`src/rtl/instr_encoder_if.sv`:
```
// Handshake bundle between a record producer, the instruction encoder and the
// word consumer. The master modport is the producer/consumer side.
interface instr_encoder_if;
  logic        in_valid;
  logic        in_ready;
  logic [3:0]  in_group;
  logic [3:0]  in_opcode;
  logic [3:0]  in_ra;
  logic [3:0]  in_rb;
  logic [3:0]  in_rc;
  logic [31:0] in_imm;
  logic        in_li;
  logic        out_valid;
  logic        out_ready;
  logic [31:0] out_word;
  logic        out_bad;
  logic [15:0] words_out;

  modport master (
    output in_valid, in_group, in_opcode, in_ra, in_rb, in_rc, in_imm, in_li,
    output out_ready,
    input  in_ready, out_valid, out_word, out_bad, words_out
  );

  modport slave (
    input  in_valid, in_group, in_opcode, in_ra, in_rb, in_rc, in_imm, in_li,
    input  out_ready,
    output in_ready, out_valid, out_word, out_bad, words_out
  );
endinterface

```
`src/rtl/instr_encoder.sv`:
```
// Packs decoded-field records into Frost32 instruction words, expanding the
// load-immediate pseudo-op into one or two group-1 words, behind an output FIFO.
module instr_encoder #(
  parameter int unsigned FIFO_DEPTH = 4,
  parameter logic [3:0]  OPC_CPYHI  = 4'hE,
  parameter logic [3:0]  OPC_ORI    = 4'h5
) (
  input logic           clk,
  input logic           rst_n,
  instr_encoder_if.slave bus
);

  localparam int unsigned AW = $clog2(FIFO_DEPTH);
  localparam logic [AW:0] DEPTH_C = (AW+1)'(FIFO_DEPTH);

  typedef enum logic {IDLE, LI_LO} state_t;

  state_t        state_q, state_d;
  logic [AW-1:0] wr_ptr, rd_ptr;
  logic [AW:0]   count;
  logic [31:0]   mem_word [FIFO_DEPTH];
  logic          mem_bad  [FIFO_DEPTH];
  logic [3:0]    li_ra_q;
  logic [15:0]   li_lo_q;
  logic [15:0]   words_q;

  logic        fifo_space;
  logic        in_ready;
  logic        push, pop;
  logic [31:0] push_word;
  logic        push_bad;
  logic [31:0] enc_word;
  logic        enc_bad;
  logic        li_two;

  assign fifo_space = (count < DEPTH_C);
  assign pop        = (count != '0) && bus.out_ready;
  assign li_two     = |bus.in_imm[31:16];

  // Plain (non-li) record encoding.
  always_comb begin
    enc_word = '0;
    enc_bad  = 1'b0;
    case (bus.in_group)
      4'd0, 4'd3, 4'd4, 4'd6: begin
        enc_word = {bus.in_group, bus.in_ra, bus.in_rb, bus.in_rc, bus.in_opcode, 12'h000};
      end
      4'd1, 4'd2: begin
        enc_word = {bus.in_group, bus.in_ra, bus.in_rb, bus.in_opcode, bus.in_imm[15:0]};
        enc_bad  = !((&bus.in_imm[31:16]) || (~|bus.in_imm[31:16]));
      end
      4'd5: begin
        enc_word = {bus.in_group, bus.in_ra, bus.in_rb, bus.in_rc, bus.in_opcode, bus.in_imm[11:0]};
        enc_bad  = !((&bus.in_imm[31:11]) || (~|bus.in_imm[31:11]));
      end
      default: begin
        enc_word = '0;
        enc_bad  = 1'b1;
      end
    endcase
  end

  always_comb begin
    state_d   = state_q;
    in_ready  = 1'b0;
    push      = 1'b0;
    push_word = '0;
    push_bad  = 1'b0;
    case (state_q)
      IDLE: begin
        in_ready = fifo_space;
        if (bus.in_valid && fifo_space) begin
          push = 1'b1;
          if (bus.in_li) begin
            if (li_two) begin
              push_word = {4'h1, bus.in_ra, 4'h0, OPC_CPYHI, bus.in_imm[31:16]};
              state_d   = LI_LO;
            end else begin
              push_word = {4'h1, bus.in_ra, 4'h0, OPC_ORI, bus.in_imm[15:0]};
            end
          end else begin
            push_word = enc_word;
            push_bad  = enc_bad;
          end
        end
      end
      LI_LO: begin
        if (fifo_space) begin
          push      = 1'b1;
          push_word = {4'h1, li_ra_q, li_ra_q, OPC_ORI, li_lo_q};
          state_d   = IDLE;
        end
      end
      default: state_d = IDLE;
    endcase
  end

  always_ff @(posedge clk or negedge rst_n) begin
    if (!rst_n) begin
      state_q <= IDLE;
      li_ra_q <= '0;
      li_lo_q <= '0;
    end else begin
      state_q <= state_d;
      if (state_q == IDLE && bus.in_valid && fifo_space && bus.in_li) begin
        li_ra_q <= bus.in_ra;
        li_lo_q <= bus.in_imm[15:0];
      end
    end
  end

  // Storage needs no reset: the head is masked to zero whenever the FIFO is empty.
  always_ff @(posedge clk) begin
    if (push) begin
      mem_word[wr_ptr] <= push_word;
      mem_bad[wr_ptr]  <= push_bad;
    end
  end

  always_ff @(posedge clk or negedge rst_n) begin
    if (!rst_n) begin
      wr_ptr  <= '0;
      rd_ptr  <= '0;
      count   <= '0;
      words_q <= '0;
    end else begin
      if (push) wr_ptr <= wr_ptr + AW'(1);
      if (pop) begin
        rd_ptr  <= rd_ptr + AW'(1);
        words_q <= words_q + 16'd1;
      end
      case ({push, pop})
        2'b10:   count <= count + (AW+1)'(1);
        2'b01:   count <= count - (AW+1)'(1);
        default: count <= count;
      endcase
    end
  end

  assign bus.in_ready  = in_ready;
  assign bus.out_valid = (count != '0);
  assign bus.out_word  = (count != '0) ? mem_word[rd_ptr] : '0;
  assign bus.out_bad   = (count != '0) ? mem_bad[rd_ptr]  : 1'b0;
  assign bus.words_out = words_q;

endmodule

```
`src/flat_wrapper.sv`:
```
// flat-port wrapper written by rule: the top's interface ports become plain ports
module instr_encoder_flat 
#(
  parameter int unsigned FIFO_DEPTH = 4,
  parameter logic [3:0]  OPC_CPYHI  = 4'hE,
  parameter logic [3:0]  OPC_ORI    = 4'h5
)
  (clk, rst_n, bus_in_valid, bus_in_group, bus_in_opcode, bus_in_ra, bus_in_rb, bus_in_rc, bus_in_imm, bus_in_li, bus_out_ready, bus_in_ready, bus_out_valid, bus_out_word, bus_out_bad, bus_words_out);
  instr_encoder_if bus_i ();
  input logic clk;
  input logic rst_n;
  input wire logic [$bits(bus_i.in_valid)-1:0] bus_in_valid;
  input wire logic [$bits(bus_i.in_group)-1:0] bus_in_group;
  input wire logic [$bits(bus_i.in_opcode)-1:0] bus_in_opcode;
  input wire logic [$bits(bus_i.in_ra)-1:0] bus_in_ra;
  input wire logic [$bits(bus_i.in_rb)-1:0] bus_in_rb;
  input wire logic [$bits(bus_i.in_rc)-1:0] bus_in_rc;
  input wire logic [$bits(bus_i.in_imm)-1:0] bus_in_imm;
  input wire logic [$bits(bus_i.in_li)-1:0] bus_in_li;
  input wire logic [$bits(bus_i.out_ready)-1:0] bus_out_ready;
  output wire logic [$bits(bus_i.in_ready)-1:0] bus_in_ready;
  output wire logic [$bits(bus_i.out_valid)-1:0] bus_out_valid;
  output wire logic [$bits(bus_i.out_word)-1:0] bus_out_word;
  output wire logic [$bits(bus_i.out_bad)-1:0] bus_out_bad;
  output wire logic [$bits(bus_i.words_out)-1:0] bus_words_out;
  assign bus_i.in_valid = bus_in_valid;
  assign bus_i.in_group = bus_in_group;
  assign bus_i.in_opcode = bus_in_opcode;
  assign bus_i.in_ra = bus_in_ra;
  assign bus_i.in_rb = bus_in_rb;
  assign bus_i.in_rc = bus_in_rc;
  assign bus_i.in_imm = bus_in_imm;
  assign bus_i.in_li = bus_in_li;
  assign bus_i.out_ready = bus_out_ready;
  assign bus_in_ready = bus_i.in_ready;
  assign bus_out_valid = bus_i.out_valid;
  assign bus_out_word = bus_i.out_word;
  assign bus_out_bad = bus_i.out_bad;
  assign bus_words_out = bus_i.words_out;
  instr_encoder #(.FIFO_DEPTH(FIFO_DEPTH), .OPC_CPYHI(OPC_CPYHI), .OPC_ORI(OPC_ORI)) u_core (.clk(clk), .rst_n(rst_n), .bus(bus_i));
endmodule
```
`config.mk`:
```
export PLATFORM = asap7
export DESIGN_NAME = instr_encoder_flat
export DESIGN_NICKNAME = d
export VERILOG_FILES = /design/src/rtl/instr_encoder_if.sv /design/src/rtl/instr_encoder.sv /design/src/flat_wrapper.sv
export SDC_FILE = /design/constraint.sdc
export NUM_CORES = 1
export LEC_CHECK = 0
export BUFFER_PORTS_ARGS = -buffer_cell BUFx3_ASAP7_75t_R
export CORE_UTILIZATION = 30
export CORNER = TC
export DETAILED_ROUTE_END_ITERATION = 12
export PLACE_DENSITY_LB_ADDON = 0.05
export SETUP_SLACK_MARGIN = 50.0
export SLEW_MARGIN = 20
export SYNTH_ARGS = -nofsm -noshare
export SYNTH_HDL_FRONTEND = slang
export SYNTH_SLANG_ARGS = --single-unit
```
`constraint.sdc`:
```
# times in ps, capacitances in fF
create_clock -name clk -period 305 [get_ports clk]
set_input_delay 30.5 -clock clk [delete_from_list [all_inputs] [get_ports clk]]
set_output_delay 30.5 -clock clk [all_outputs]
set_load 0.5 [all_outputs]
```
==> qor.yml, run 1 <==
pwr:
  p_leak_uw: 0.1825
  p_sw_frac: 0.3263
  clkPwrFrac: 0.143
  power_density_nw_per_um2: 24870
  power.internal_uw: 3014
  p_seq_frac: 0.343
  switchingPower_uw: 1460
  peakVddDrop_mv: 5.660
  power_frac_comb: 0.514
global_route:
  grt_usage: 0.09180
  grt.overflow.total: 0
  grt_max_degree: 45
  grt_pass1_wl_um: 5589
  grt_pass1_vias: 9142
clock_tree:
  h-tree-depth: 4
  clk_pin_slew_ps: 18
  numCtsBuffers: 17
  insertion_delay_ps: 89
  cts.sinks: 172
  clockBufferDepth: 2
  cts-root-buf: "BUFx4"
  cts_tree: "done"
routing:
  wl_m4_um: 211
  drc: 0
  postRouteWirelength_um: 3994
  drtIter0Drc: 185
  wl_m3_um: 1974
  viasPerCell: 6.939
  top_layer: "M5"
  m2_length_um: 1746
  drt-pass1-iter-count: 5
  wl_per_cell_um: 2.721
  route.vias.total: 10186
  drtAntennaViolNets: 0
logic_synthesis:
  synth_seq_cells: 172
  async_flop_share: 0.2558
  synthTopCellsByCount: "NAND2x1 (169), OA21x2 (150), DFFHQNx1 (128), INVx1 (110), OA211x2 (67)"
  ys.flop_type: "DFFHQNx1"
  ys_seq_area_frac: 0.4212
  synthCells: 975
  yosysTopAreaCell: "DFFHQNx1"
  synth_warnings: 1
  netlist_area_um2: 128.2
  synthDistinctLibCells: 33
  synth_most_common_cell: "NAND2x1"
  yosys-top-cells-area: "DFFHQNx1 (29%), DFFASRHQNx1 (13%), OA21x2 (12%)"
  synth_area_per_cell_um2: 0.1315
  netlist.area_leader.share: 0.2911
place:
  io_buffers: 106
  place_hpwl_um: 2401
  dp_slack_ps: 3.629
  placedCellCount: 1266
  place_congestion: 0.5322
  placed_area_um2: 145.0
floorplanning:
  initial_utilization: 0.3029
  ios: 108
  core_area_um2: 423.3
  die_h_um: 22.67
  rows: 76
  fp.dieW_um: 22.67
  dieArea_um2: 514.1
timing:
  max-slew-margin-rel: 0.2881
  finalSetupViolations: 33
  worst_slack_ps: -40.43
  final-max-slew-violation-count: 0
  worstMarginPinSlew_ps: 227.8
  max_freq_mhz: 2895
  rsz0062_at_grt: "true"
  fin_tns_setup_ps: -1120
  layout_min_cycle_time_ps: 345.4
  finalCritPeriodShare: 1.133
  finalClockSkew_ps: 6.045
  hold_violations: 0
worst_setup_path:
  crit_type: "flip-flop to primary output"
  start_kind: "flip-flop"
  cp_max_fo: 32
  critPathArrivalTime_ps: 315
  end_kind: "primary output"
  critPathRequiredTime_ps: 275
cells_and_area:
  finalInstanceArea_um2: 179.9
  drive_gt1_frac: 0.5790
  fin_cells: 1468
  area_delta_synth_final_pct: 40.30
  final_util: 0.4250
  n_fill_cell: 2128
  nNetsFinal: 1360
  antenna_cells_inserted: 0
min_path:
  hold_class: "input pin to async pin"
flow_run:
  maxCapViolCount: 0
outcome:
  violations: "negative setup slack"
  status: "complete, but fails checks"
-- placed cells by master (no fill, tap or decap), drive strengths merged, types with 8 or more instances in the layout --
| master | instances |
|---|---|
| AND2 | 31 |
| AND4 | 9 |
| AO21 | 41 |
| AO22 | 10 |
| AO222 | 8 |
| AOI21 | 8 |
| AOI22 | 16 |
| BUF | 354 |
| DFFASRHQN | 44 |
| DFFHQN | 128 |
| INV | 119 |
| NAND2 | 169 |
| NOR2 | 25 |
| OA21 | 150 |
| OA211 | 67 |
| OR2 | 8 |
| OR3 | 21 |
| TIEHI | 44 |
| XNOR2 | 21 |
-- final timing paths --
check	slack, ps	cells after the start	from	end
setup / recovery	-40	4	u_core.rd_ptr[1]	bus_out_word[9]
max in group asynchronous	237	3	rst_n	u_core.li_ra_q[0]
hold reg to reg	52	1	u_core.mem_word[1][11]	u_core.mem_word[1][11]
min in group clk	7	5	bus_in_valid	u_core.count[2]
setup reg to reg	2	9	u_core.count[2]	u_core.mem_word[2][25]
hold / removal	7	3	rst_n	u_core.bus.words_out[6]
-- kinds of logic after synthesis --
kind of cell,Yosys count,share of synthesized area
xor+xnor,22,0.02752
flops,172,0.4212
simple gates,280,0.1941
other cells,2,0.0006823
buf+inv,176,0.07505
compound gates,323,0.2814
-- power groups by stage --
| stage | combinational [uW] | clock, uW | sequential, uW |
|---|---|---|---|
| after floorplan | 1420 | 0 | 1490 |
| after global placement | 1880 | 0 | 1510 |
| after detailed placement | 1880 | 0 | 1510 |
| after CTS | 2190 | 646 | 1500 |
| after global routing | 2410 | 668 | 1560 |
| final | 2300 | 638 | 1540 |
-- repair_timing --
item / CTS / global route
hold buffers: 67 / 2
endpoints found under the setup margin: 187 / 183
setup buffers: 56 / 15
resized for setup: 178 / 119
pin swaps: 91 / 48
hold endpoints to repair: 150 / 4
gates cloned: 21 / 9
-- registers in the layout, indices dropped and copies added, names as in the netlist --
signal	count
u_core.li_lo_q	16
u_core.state_q	1
u_core.bus.words_out	16
u_core.rd_ptr	2
u_core.count	3
u_core.mem_word	124
u_core.wr_ptr	2
u_core.mem_bad	4
u_core.li_ra_q	4
-- critical path: stages, from the launching register on --
cell	delay (ps)
DFFASRHQNx1	64
BUFx4f	37
OA211x2	60
OA21x2	29
BUFx3	19
-- stage by stage --
stage,hold slack (ps),power [uW]
after floorplan,9.337,2909
after global placement,52.18,3389
final,6.867,4474
after CTS,0.08168,4337
after detailed placement,52.59,3387
after global routing,0.1363,4639
-- routing by layer --
metal  vias to the layer above  GRT usage
M3                         429     0.1857
M1                        3910          -
M4                          64    0.02147
M6                           0          0
M5                           0    0.01653
M7                           -          0
M2                        5783     0.2216
-- layout make-up --
| class | instances | area [um2] | area share |
|---|---|---|---|
| Sequential cell | 172 | 54.00 | 0.3002 |
| Tie cell | 45 | 1.968 | 0.01094 |
| Tap cell | 152 | 4.432 | 0.02464 |
| Timing Repair Buffer | 331 | 37.66 | 0.2094 |
| Multi-Input combinational cell | 626 | 71.12 | 0.3954 |
| Inverter | 110 | 4.884 | 0.02715 |
| Clock buffer | 23 | 4.986 | 0.02772 |
| Clock inverter | 9 | 0.8311 | 0.004620 |
No activity file was read; power rests on OpenSTA's default activity.
==> inputs of run 2 (changes only) <==
--- a/config.mk
+++ b/config.mk
@@ -5,6 +5,7 @@
 export SDC_FILE = /design/constraint.sdc
 export NUM_CORES = 1
 export LEC_CHECK = 0
+export ABC_AREA = 1
 export BUFFER_PORTS_ARGS = -buffer_cell BUFx3_ASAP7_75t_R
 export CORE_UTILIZATION = 30
 export CORNER = TC
==> run 2 against run 1 <==
Compared with the run above: the flow still finishes with violations (negative setup slack); register-to-register slack gained 11 ps; die area grew 2.2%; final cell count shrank 0.41%; clock power shrank 6.1%.
==> qor.yml, run 2 <==
pwr:
  peakVddDrop_mv: 7.383  # +30%
  power_density_nw_per_um2: 27120  # +9.0%
  p_leak_uw: 0.1820  # -0.28%
  switchingPower_uw: 1737  # +19%
  power_frac_comb: 0.582  # +0.068
  p_sw_frac: 0.3500  # +0.02367
  clkPwrFrac: 0.121  # -0.022
  p_seq_frac: 0.298  # -0.045
  power.internal_uw: 3226  # +7.0%
worst_setup_path:
  max_stage_delay_ps: 67  # +3 ps
  crit_type: "flip-flop to primary output"
  cp_max_fo: 6  # -81%
  path_buf_inv: 4  # +2
  critPathArrivalTime_ps: 304  # -11 ps
  critPathRequiredTime_ps: 275  # about the same
  slowest_stage: "DFFASRHQNx1"
  crit_top_cell: "AO21x1"
  path_cells: "INVx2 -> BUFx6f -> BUFx16f -> AO21x1 -> AO21x1 -> AOI21x1 -> BUFx3"
  end_kind: "primary output"
  start_kind: "flip-flop"
  cp_top_family: "buffers and inverters"
timing:
  finalCritPeriodShare: 1.097  # -0.03583
  max-slew-margin-rel: 0.2980  # +0.009819
  final-max-slew-violation-count: 0  # unchanged
  fin_tns_setup_ps: -769.2  # +350.3 ps
  finalClockSkew_ps: 5.289  # -0.7562 ps
  hold_violations: 0  # unchanged
  finalSetupViolations: 33  # unchanged
  max_freq_mhz: 2989  # +3.3%
  rsz0062_at_grt: "true"
  worstMarginPinSlew_ps: 224.7  # -3.142 ps
  layout_min_cycle_time_ps: 334.5  # -10.93 ps
  worst_slack_ps: -29.51  # +10.93 ps
routing:
  route.vias.total: 10390  # +2.0%
  viasPerCell: 7.107  # +2.4%
  postRouteWirelength_um: 4245  # +6.3%
  drt-pass1-iter-count: 3  # -2
  wl_m4_um: 292  # +38%
  wl_per_cell_um: 2.904  # +6.7%
  drc: 0  # unchanged
  wl_m3_um: 2089  # +5.8%
  m2_length_um: 1773  # +1.5%
  drtIter0Drc: 125  # -32%
  drtAntennaViolNets: 0  # unchanged
cells_and_area:
  fin_cells: 1462  # -0.41%
  final_util: 0.4224  # -0.002531
  antenna_cells_inserted: 0  # unchanged
  area_delta_synth_final_pct: 39.48
  largest_reg_flops: 124  # unchanged
  nNetsFinal: 1353  # -0.51%
  mostFrequentLayoutCell: "AOI21x1"
  largest-register: "u_core.mem_word"
  n_fill_cell: 2162  # +1.6%
  layout_common_cells: "AOI21x1 (166), AO21x1 (156), BUFx3 (141)"
  drive_gt1_frac: 0.4067  # -0.1723
  finalInstanceArea_um2: 183.1  # +1.8%
clock_tree:
  cts-root-buf: "BUFx4"
  cts.sinks: 172  # unchanged
  insertion_delay_ps: 88  # about the same
  h-tree-depth: 4  # unchanged
  clockBufferDepth: 2  # unchanged
  clk_pin_slew_ps: 17  # about the same
  numCtsBuffers: 17  # unchanged
  cts_tree: "done"
floorplanning:
  die_h_um: 22.92  # +1.1%
  core_area_um2: 433.3  # +2.4%
  dieArea_um2: 525.1  # +2.2%
  initial_utilization: 0.3029  # about the same
  ios: 108  # unchanged
  fp.dieW_um: 22.92  # +1.1%
  rows: 77  # +1.3%
logic_synthesis:
  synth_area_per_cell_um2: 0.1348  # +2.5%
  netlist_area_um2: 131.2  # +2.4%
  synth_warnings: 1  # unchanged
  ys_seq_area_frac: 0.4115  # -0.009732
  synth_seq_cells: 172  # unchanged
  async_flop_share: 0.2558  # unchanged
  synthCells: 974  # -0.10%
  synthDistinctLibCells: 35  # +6.1%
  ys.flop_type: "DFFHQNx1"
  netlist.area_leader.share: 0.2844  # -0.006726
  synthTopCellsByCount: "AOI21x1 (166), AO21x1 (158), DFFHQNx1 (128), AND2x2 (114), OAI21x1 (64)"
  yosys-top-cells-area: "DFFHQNx1 (28%), AOI21x1 (15%), DFFASRHQNx1 (13%)"
  synth_most_common_cell: "AOI21x1"
  yosysTopAreaCell: "DFFHQNx1"
place:
  place_congestion: 0.5431  # +2.0%
  place_hpwl_um: 2402  # about the same
  io_buffers: 106  # unchanged
  placedCellCount: 1239  # -2.1%
  dp_slack_ps: 2.883  # -0.7462 ps
  placed_area_um2: 144.8  # -0.16%
min_path:
  hold_class: "input pin to flip-flop"
global_route:
  grt_pass1_wl_um: 6003  # +7.4%
  grt_usage: 0.09610  # +0.004299
  grt_pass1_vias: 9297  # +1.7%
  grt_max_degree: 45  # unchanged
  grt.overflow.total: 0  # unchanged
outcome:
  status: "complete, but fails checks"
  violations: "negative setup slack"
flow_run:
  maxCapViolCount: 0  # unchanged
-- run 2: changes by cell type in the layout (fill, tap and decap cells not counted), sizes merged, moves of 21 or more --
cell / change
OAI21: +57
OA211: -65
AOI21: +158
AND3: +31
INV: -38
AND2: +84
NAND2: -140
OA21: -147
AO21: +117
XNOR2: -21
-- run 2: path summary, 6_finish.rpt --
| kind | start | to | slack (ps) | cells after the start |
|---|---|---|---|---|
| setup / recovery | u_core.rd_ptr[1] | bus_out_word[12] | -30 | 7 |
| hold / removal | bus_in_ra[1] | u_core.mem_word[3][25] | 4 | 4 |
| setup reg to reg | u_core.count[2] | u_core.mem_word[1][20] | 14 | 9 |
| hold reg to reg | u_core.mem_word[2][13] | u_core.mem_word[2][13] | 50 | 1 |
| max in group asynchronous | rst_n | u_core.bus.words_out[14] | 239 | 3 |
| min in group asynchronous | rst_n | u_core.li_lo_q[10] | 4 | 3 |
-- run 2: layout make-up --
cell class              instances  area (um2)  area share
multi-input cells             663       74.12      0.4049
flip-flops and latches        172       54.00      0.2950
repair buffers                319       38.33      0.2094
clock buffers                  28       5.118     0.02795
well taps                     154       4.491     0.02453
inverters                      69       3.601     0.01967
tie cells                      45       1.968     0.01075
repair inverters                9       1.210    0.006610
clock inverters                 3      0.2187    0.001195
-- run 2: what timing repair did --
| item | 4_1_cts | 5_1_grt |
|---|---|---|
| cloned | 31 | 6 |
| pin swaps | 74 | 51 |
| setup buffers | 61 | 25 |
| hold buffers | 66 | 3 |
| resized for setup | 257 | 78 |
| setup endpoints to repair | 177 | 187 |
| hold endpoints to repair | 148 | 5 |
-- run 2: cells by family (layout without fill, tap and decap cells) --
kind of cell	count (synthesis)	count (layout)	synth area share
xor+xnor	16	16	0.01955
buf+inv	137	428	0.07554
simple gates	238	238	0.1632
other cells	2	45	0.0006665
flops	172	172	0.4115
compound gates	409	409	0.3296
-- run 2: layer usage --
metal  GRT usage  part of all wire
M2        0.2290              0.42
M3        0.1930              0.49
M4       0.02442             0.069
M5       0.02108             0.021
M6             0                 0
M7             0                 0
-- run 2: power groups by stage --
stage / logic, uW / clock network (uW) / registers (uW)
after floorplan: 1690 / 0 / 1450
after global placement: 2090 / 0 / 1480
after detailed placement: 2090 / 0 / 1480
after CTS: 2730 / 606 / 1470
after global routing: 3020 / 627 / 1500
final: 2890 / 599 / 1480
-- run 2: worst min-delay path, delay by kind of cell --
kind            cells  cell delay (ps)
buf+inv             2               35
compound gates      2               38
-- run 2: metrics by stage --
step	hold WS [ps]	total power (uW)
after detailed placement	51.10	3570
after CTS	0.04246	4804
final	3.682	4964
after floorplan	9.337	3140
after global placement	50.70	3565
after global routing	0.3803	5145
==> inputs of run 3 (changes only) <==
--- a/config.mk
+++ b/config.mk
@@ -6,9 +6,10 @@
 export NUM_CORES = 1
 export LEC_CHECK = 0
 export ABC_AREA = 1
-export BUFFER_PORTS_ARGS = -buffer_cell BUFx3_ASAP7_75t_R
+export BUFFER_PORTS_ARGS = -buffer_cell BUFx2_ASAP7_75t_R
 export CORE_UTILIZATION = 30
 export CORNER = TC
+export CTS_CLUSTER_DIAMETER = 40
 export DETAILED_ROUTE_END_ITERATION = 12
 export PLACE_DENSITY_LB_ADDON = 0.05
 export SETUP_SLACK_MARGIN = 50.0
==> run 3 against run 2 <==
Compared with the run above: the flow still finishes with violations (negative setup slack); clock-buffer cell count down 1; sequential cell count unchanged; via count down 1.3%; final cell count decreased by 1.2%; setup slack worse by 11 ps; critical path depth did not move; non-clock buffer count fell by 16; global-route usage shrank 0.32 points; first-iteration DRC count decreased by 4.0%; core utilization fell by 0.32 points.
==> qor.yml, run 3 (synthesis results as in run 2) <==
routing:
  route.vias.total: 10260  # -1.3%
  viasPerCell: 7.105  # about the same
  wl_per_cell_um: 2.903  # about the same
  postRouteWirelength_um: 4192  # -1.2%
  drt-pass1-iter-count: 4  # +1
  wl_m4_um: 234  # -20%
  wl_m3_um: 2070  # -0.91%
  drc: 0  # unchanged
  m2_length_um: 1805  # +1.8%
  drtIter0Drc: 120  # -4.0%
  drtAntennaViolNets: 0  # unchanged
floorplanning:
  die_h_um: 22.92  # unchanged
  fp.dieW_um: 22.92  # unchanged
  core_area_um2: 433.3  # unchanged
  ios: 108  # unchanged
  rows: 77  # unchanged
  initial_utilization: 0.3029  # unchanged
  dieArea_um2: 525.1  # unchanged
pwr:
  p_sw_frac: 0.3494  # -0.0006260
  peakVddDrop_mv: 6.595  # -11%
  p_leak_uw: 0.1788  # -1.7%
  power.internal_uw: 3237  # +0.32%
  clkPwrFrac: 0.124  # +0.003
  power_frac_comb: 0.579  # -0.003
  p_total_uw: 4975  # +0.22%
  switchingPower_uw: 1738  # about the same
  power_density_nw_per_um2: 27380  # +0.99%
  p_seq_frac: 0.297  # about the same
worst_setup_path:
  crit_top_cell: "AO21x1"
  critPathArrivalTime_ps: 315  # +11 ps
  start_kind: "flip-flop"
  crit_type: "flip-flop to primary output"
  slowest_stage: "DFFASRHQNx1"
  r2r_cells: 10  # +1
  reg2reg_from: "u_core.count[2]"
  critPathRequiredTime_ps: 275  # about the same
  worst_r2r_endpoint: "u_core.mem_word[3][23]"
  path_buf_inv: 4  # unchanged
  path_cells: "INVx3 -> BUFx6f -> BUFx4 -> AO21x1 -> AO21x1 -> AOI21x1 -> BUFx3"
  max_stage_delay_ps: 73  # +7 ps
  cp.depth: 7  # unchanged
  cp_top_family: "buffers and inverters"
  rrSetupSlack_ps: -3  # -17 ps
  end_kind: "primary output"
  cp_max_fo: 7  # +1
timing:
  rsz0062_at_grt: "true"
  finalClockSkew_ps: 5.625  # +0.3354 ps
  max_freq_mhz: 2897  # -3.1%
  worst_slack_ps: -40.13  # -10.62 ps
  hold_violations: 0  # unchanged
  finalCritPeriodShare: 1.132  # +0.03483
  final-max-slew-violation-count: 0  # unchanged
  fin_tns_setup_ps: -1093  # -323.6 ps
  hold_ws_ps: 5.383  # +1.701 ps
  worstMarginPinSlew_ps: 113.7  # -111.0 ps
  finalSetupViolations: 44  # +33%
  max-slew-margin-rel: 0.6448  # +0.3468
  layout_min_cycle_time_ps: 345.1  # +10.62 ps
global_route:
  grt_usage: 0.09291  # -0.003188
  grt.overflow.total: 0  # unchanged
  grt_max_degree: 35  # -22%
  grt_pass1_wl_um: 5829  # -2.9%
  grt_pass1_vias: 9322  # +0.27%
cells_and_area:
  largest_reg_flops: 124  # unchanged
  nNetsFinal: 1336  # -1.3%
  mostFrequentLayoutCell: "AOI21x1"
  final_util: 0.4192  # -0.003230
  drive_gt1_frac: 0.4016  # -0.005177
  area_delta_synth_final_pct: 38.41
  largest-register: "u_core.mem_word"
  antenna_cells_inserted: 0  # unchanged
  layout_common_cells: "AOI21x1 (166), AO21x1 (156), BUFx2 (145)"
min_path:
  min-delay-start: "bus_in_imm[10]"
  worst_hold_path.num_cells: 4  # unchanged
  hold_class: "input pin to flip-flop"
  hold-path-endpoint: "u_core.mem_word[3][10]"
clock_tree:
  numCtsBuffers: 17  # unchanged
  clk_pin_slew_ps: 16  # about the same
  cts_tree: "done"
  cts.sinks: 172  # unchanged
  insertion_delay_ps: 88  # about the same
  h-tree-depth: 4  # unchanged
  cts-root-buf: "BUFx4"
  clockBufferDepth: 2  # unchanged
place:
  place_hpwl_um: 2361  # -1.7%
  place_congestion: 0.5313  # -2.2%
  dp_slack_ps: 0.2496  # -2.633 ps
  io_buffers: 106  # unchanged
outcome:
  violations: "negative setup slack"
  status: "complete, but fails checks"
flow_run:
  maxCapViolCount: 0  # unchanged
[run 3: changes by cell type in the layout (fill, tap and decap cells not counted), sizes merged]
cell,change
BUF,-17
INV,-1
[run 3: cell type report]
class / instances / area, um2
timing repair inverter: 8 / 1.064
fill: 2194 / 251.7
tie: 45 / 1.968
multi-input combinational: 663 / 73.94
clock inverter: 3 / 0.2187
inverter: 69 / 3.747
timing repair buffer: 303 / 36.93
tap: 154 / 4.491
clock buffer: 27 / 5.307
sequential: 172 / 54.00
[run 3: worst max-delay path by stage]
stage                           startpoint                  endpoint  slack (ps)
final                     u_core.rd_ptr[1]           bus_out_word[4]         -40
after global routing      u_core.rd_ptr[1]           bus_out_word[7]         -53
after CTS                 u_core.rd_ptr[1]           bus_out_word[4]         -34
after detailed placement   u_core.count[2]     u_core.mem_word[0][2]         0.2
after global placement      u_core.state_q    u_core.mem_word[3][29]           3
after floorplan            u_core.count[0]  u_core.bus.words_out[14]          15
[run 3: layer usage]
layer / vias to the layer above / global-route usage / part of all wire
M7: - / 0 / 0
M6: 0 / 0 / 0
M5: 0 / 0.02161 / 0.020
M4: 77 / 0.02039 / 0.056
M3: 390 / 0.1854 / 0.49
M2: 5947 / 0.2245 / 0.43
M1: 3846 / - / -
[run 3: stage by stage]
stage | instances | area, um2
after floorplan | 1017 | 134.7
after global placement | 1239 | 143.4
after detailed placement | 1239 | 143.4
after CTS | 1412 | 173.6
after global routing | 1444 | 181.7
final | 1444 | 181.7
[run 3: what timing repair did]
item	CTS	global route
resized for setup	259	102
hold buffers	60	0
setup endpoints to repair	176	196
setup buffers	56	18
pin swaps	50	47
gates cloned	27	14
hold endpoints to repair	127	0
[run 3: power groups by stage]
stage	Combinational (uW)	Sequential (uW)	Clock (uW)
6_report	2880	1480	619
5_1_grt	3010	1500	647
4_1_cts	2620	1470	627
3_5_place_dp	2030	1480	0
3_3_place_gp	2030	1480	0
2_1_floorplan	1690	1450	0
[run 3: tightest hold or removal path: cells and delay by family]
kind | cells | cell delay, ps
buffers and inverters | 2 | 37
AO/OA/AOI/OAI | 2 | 38
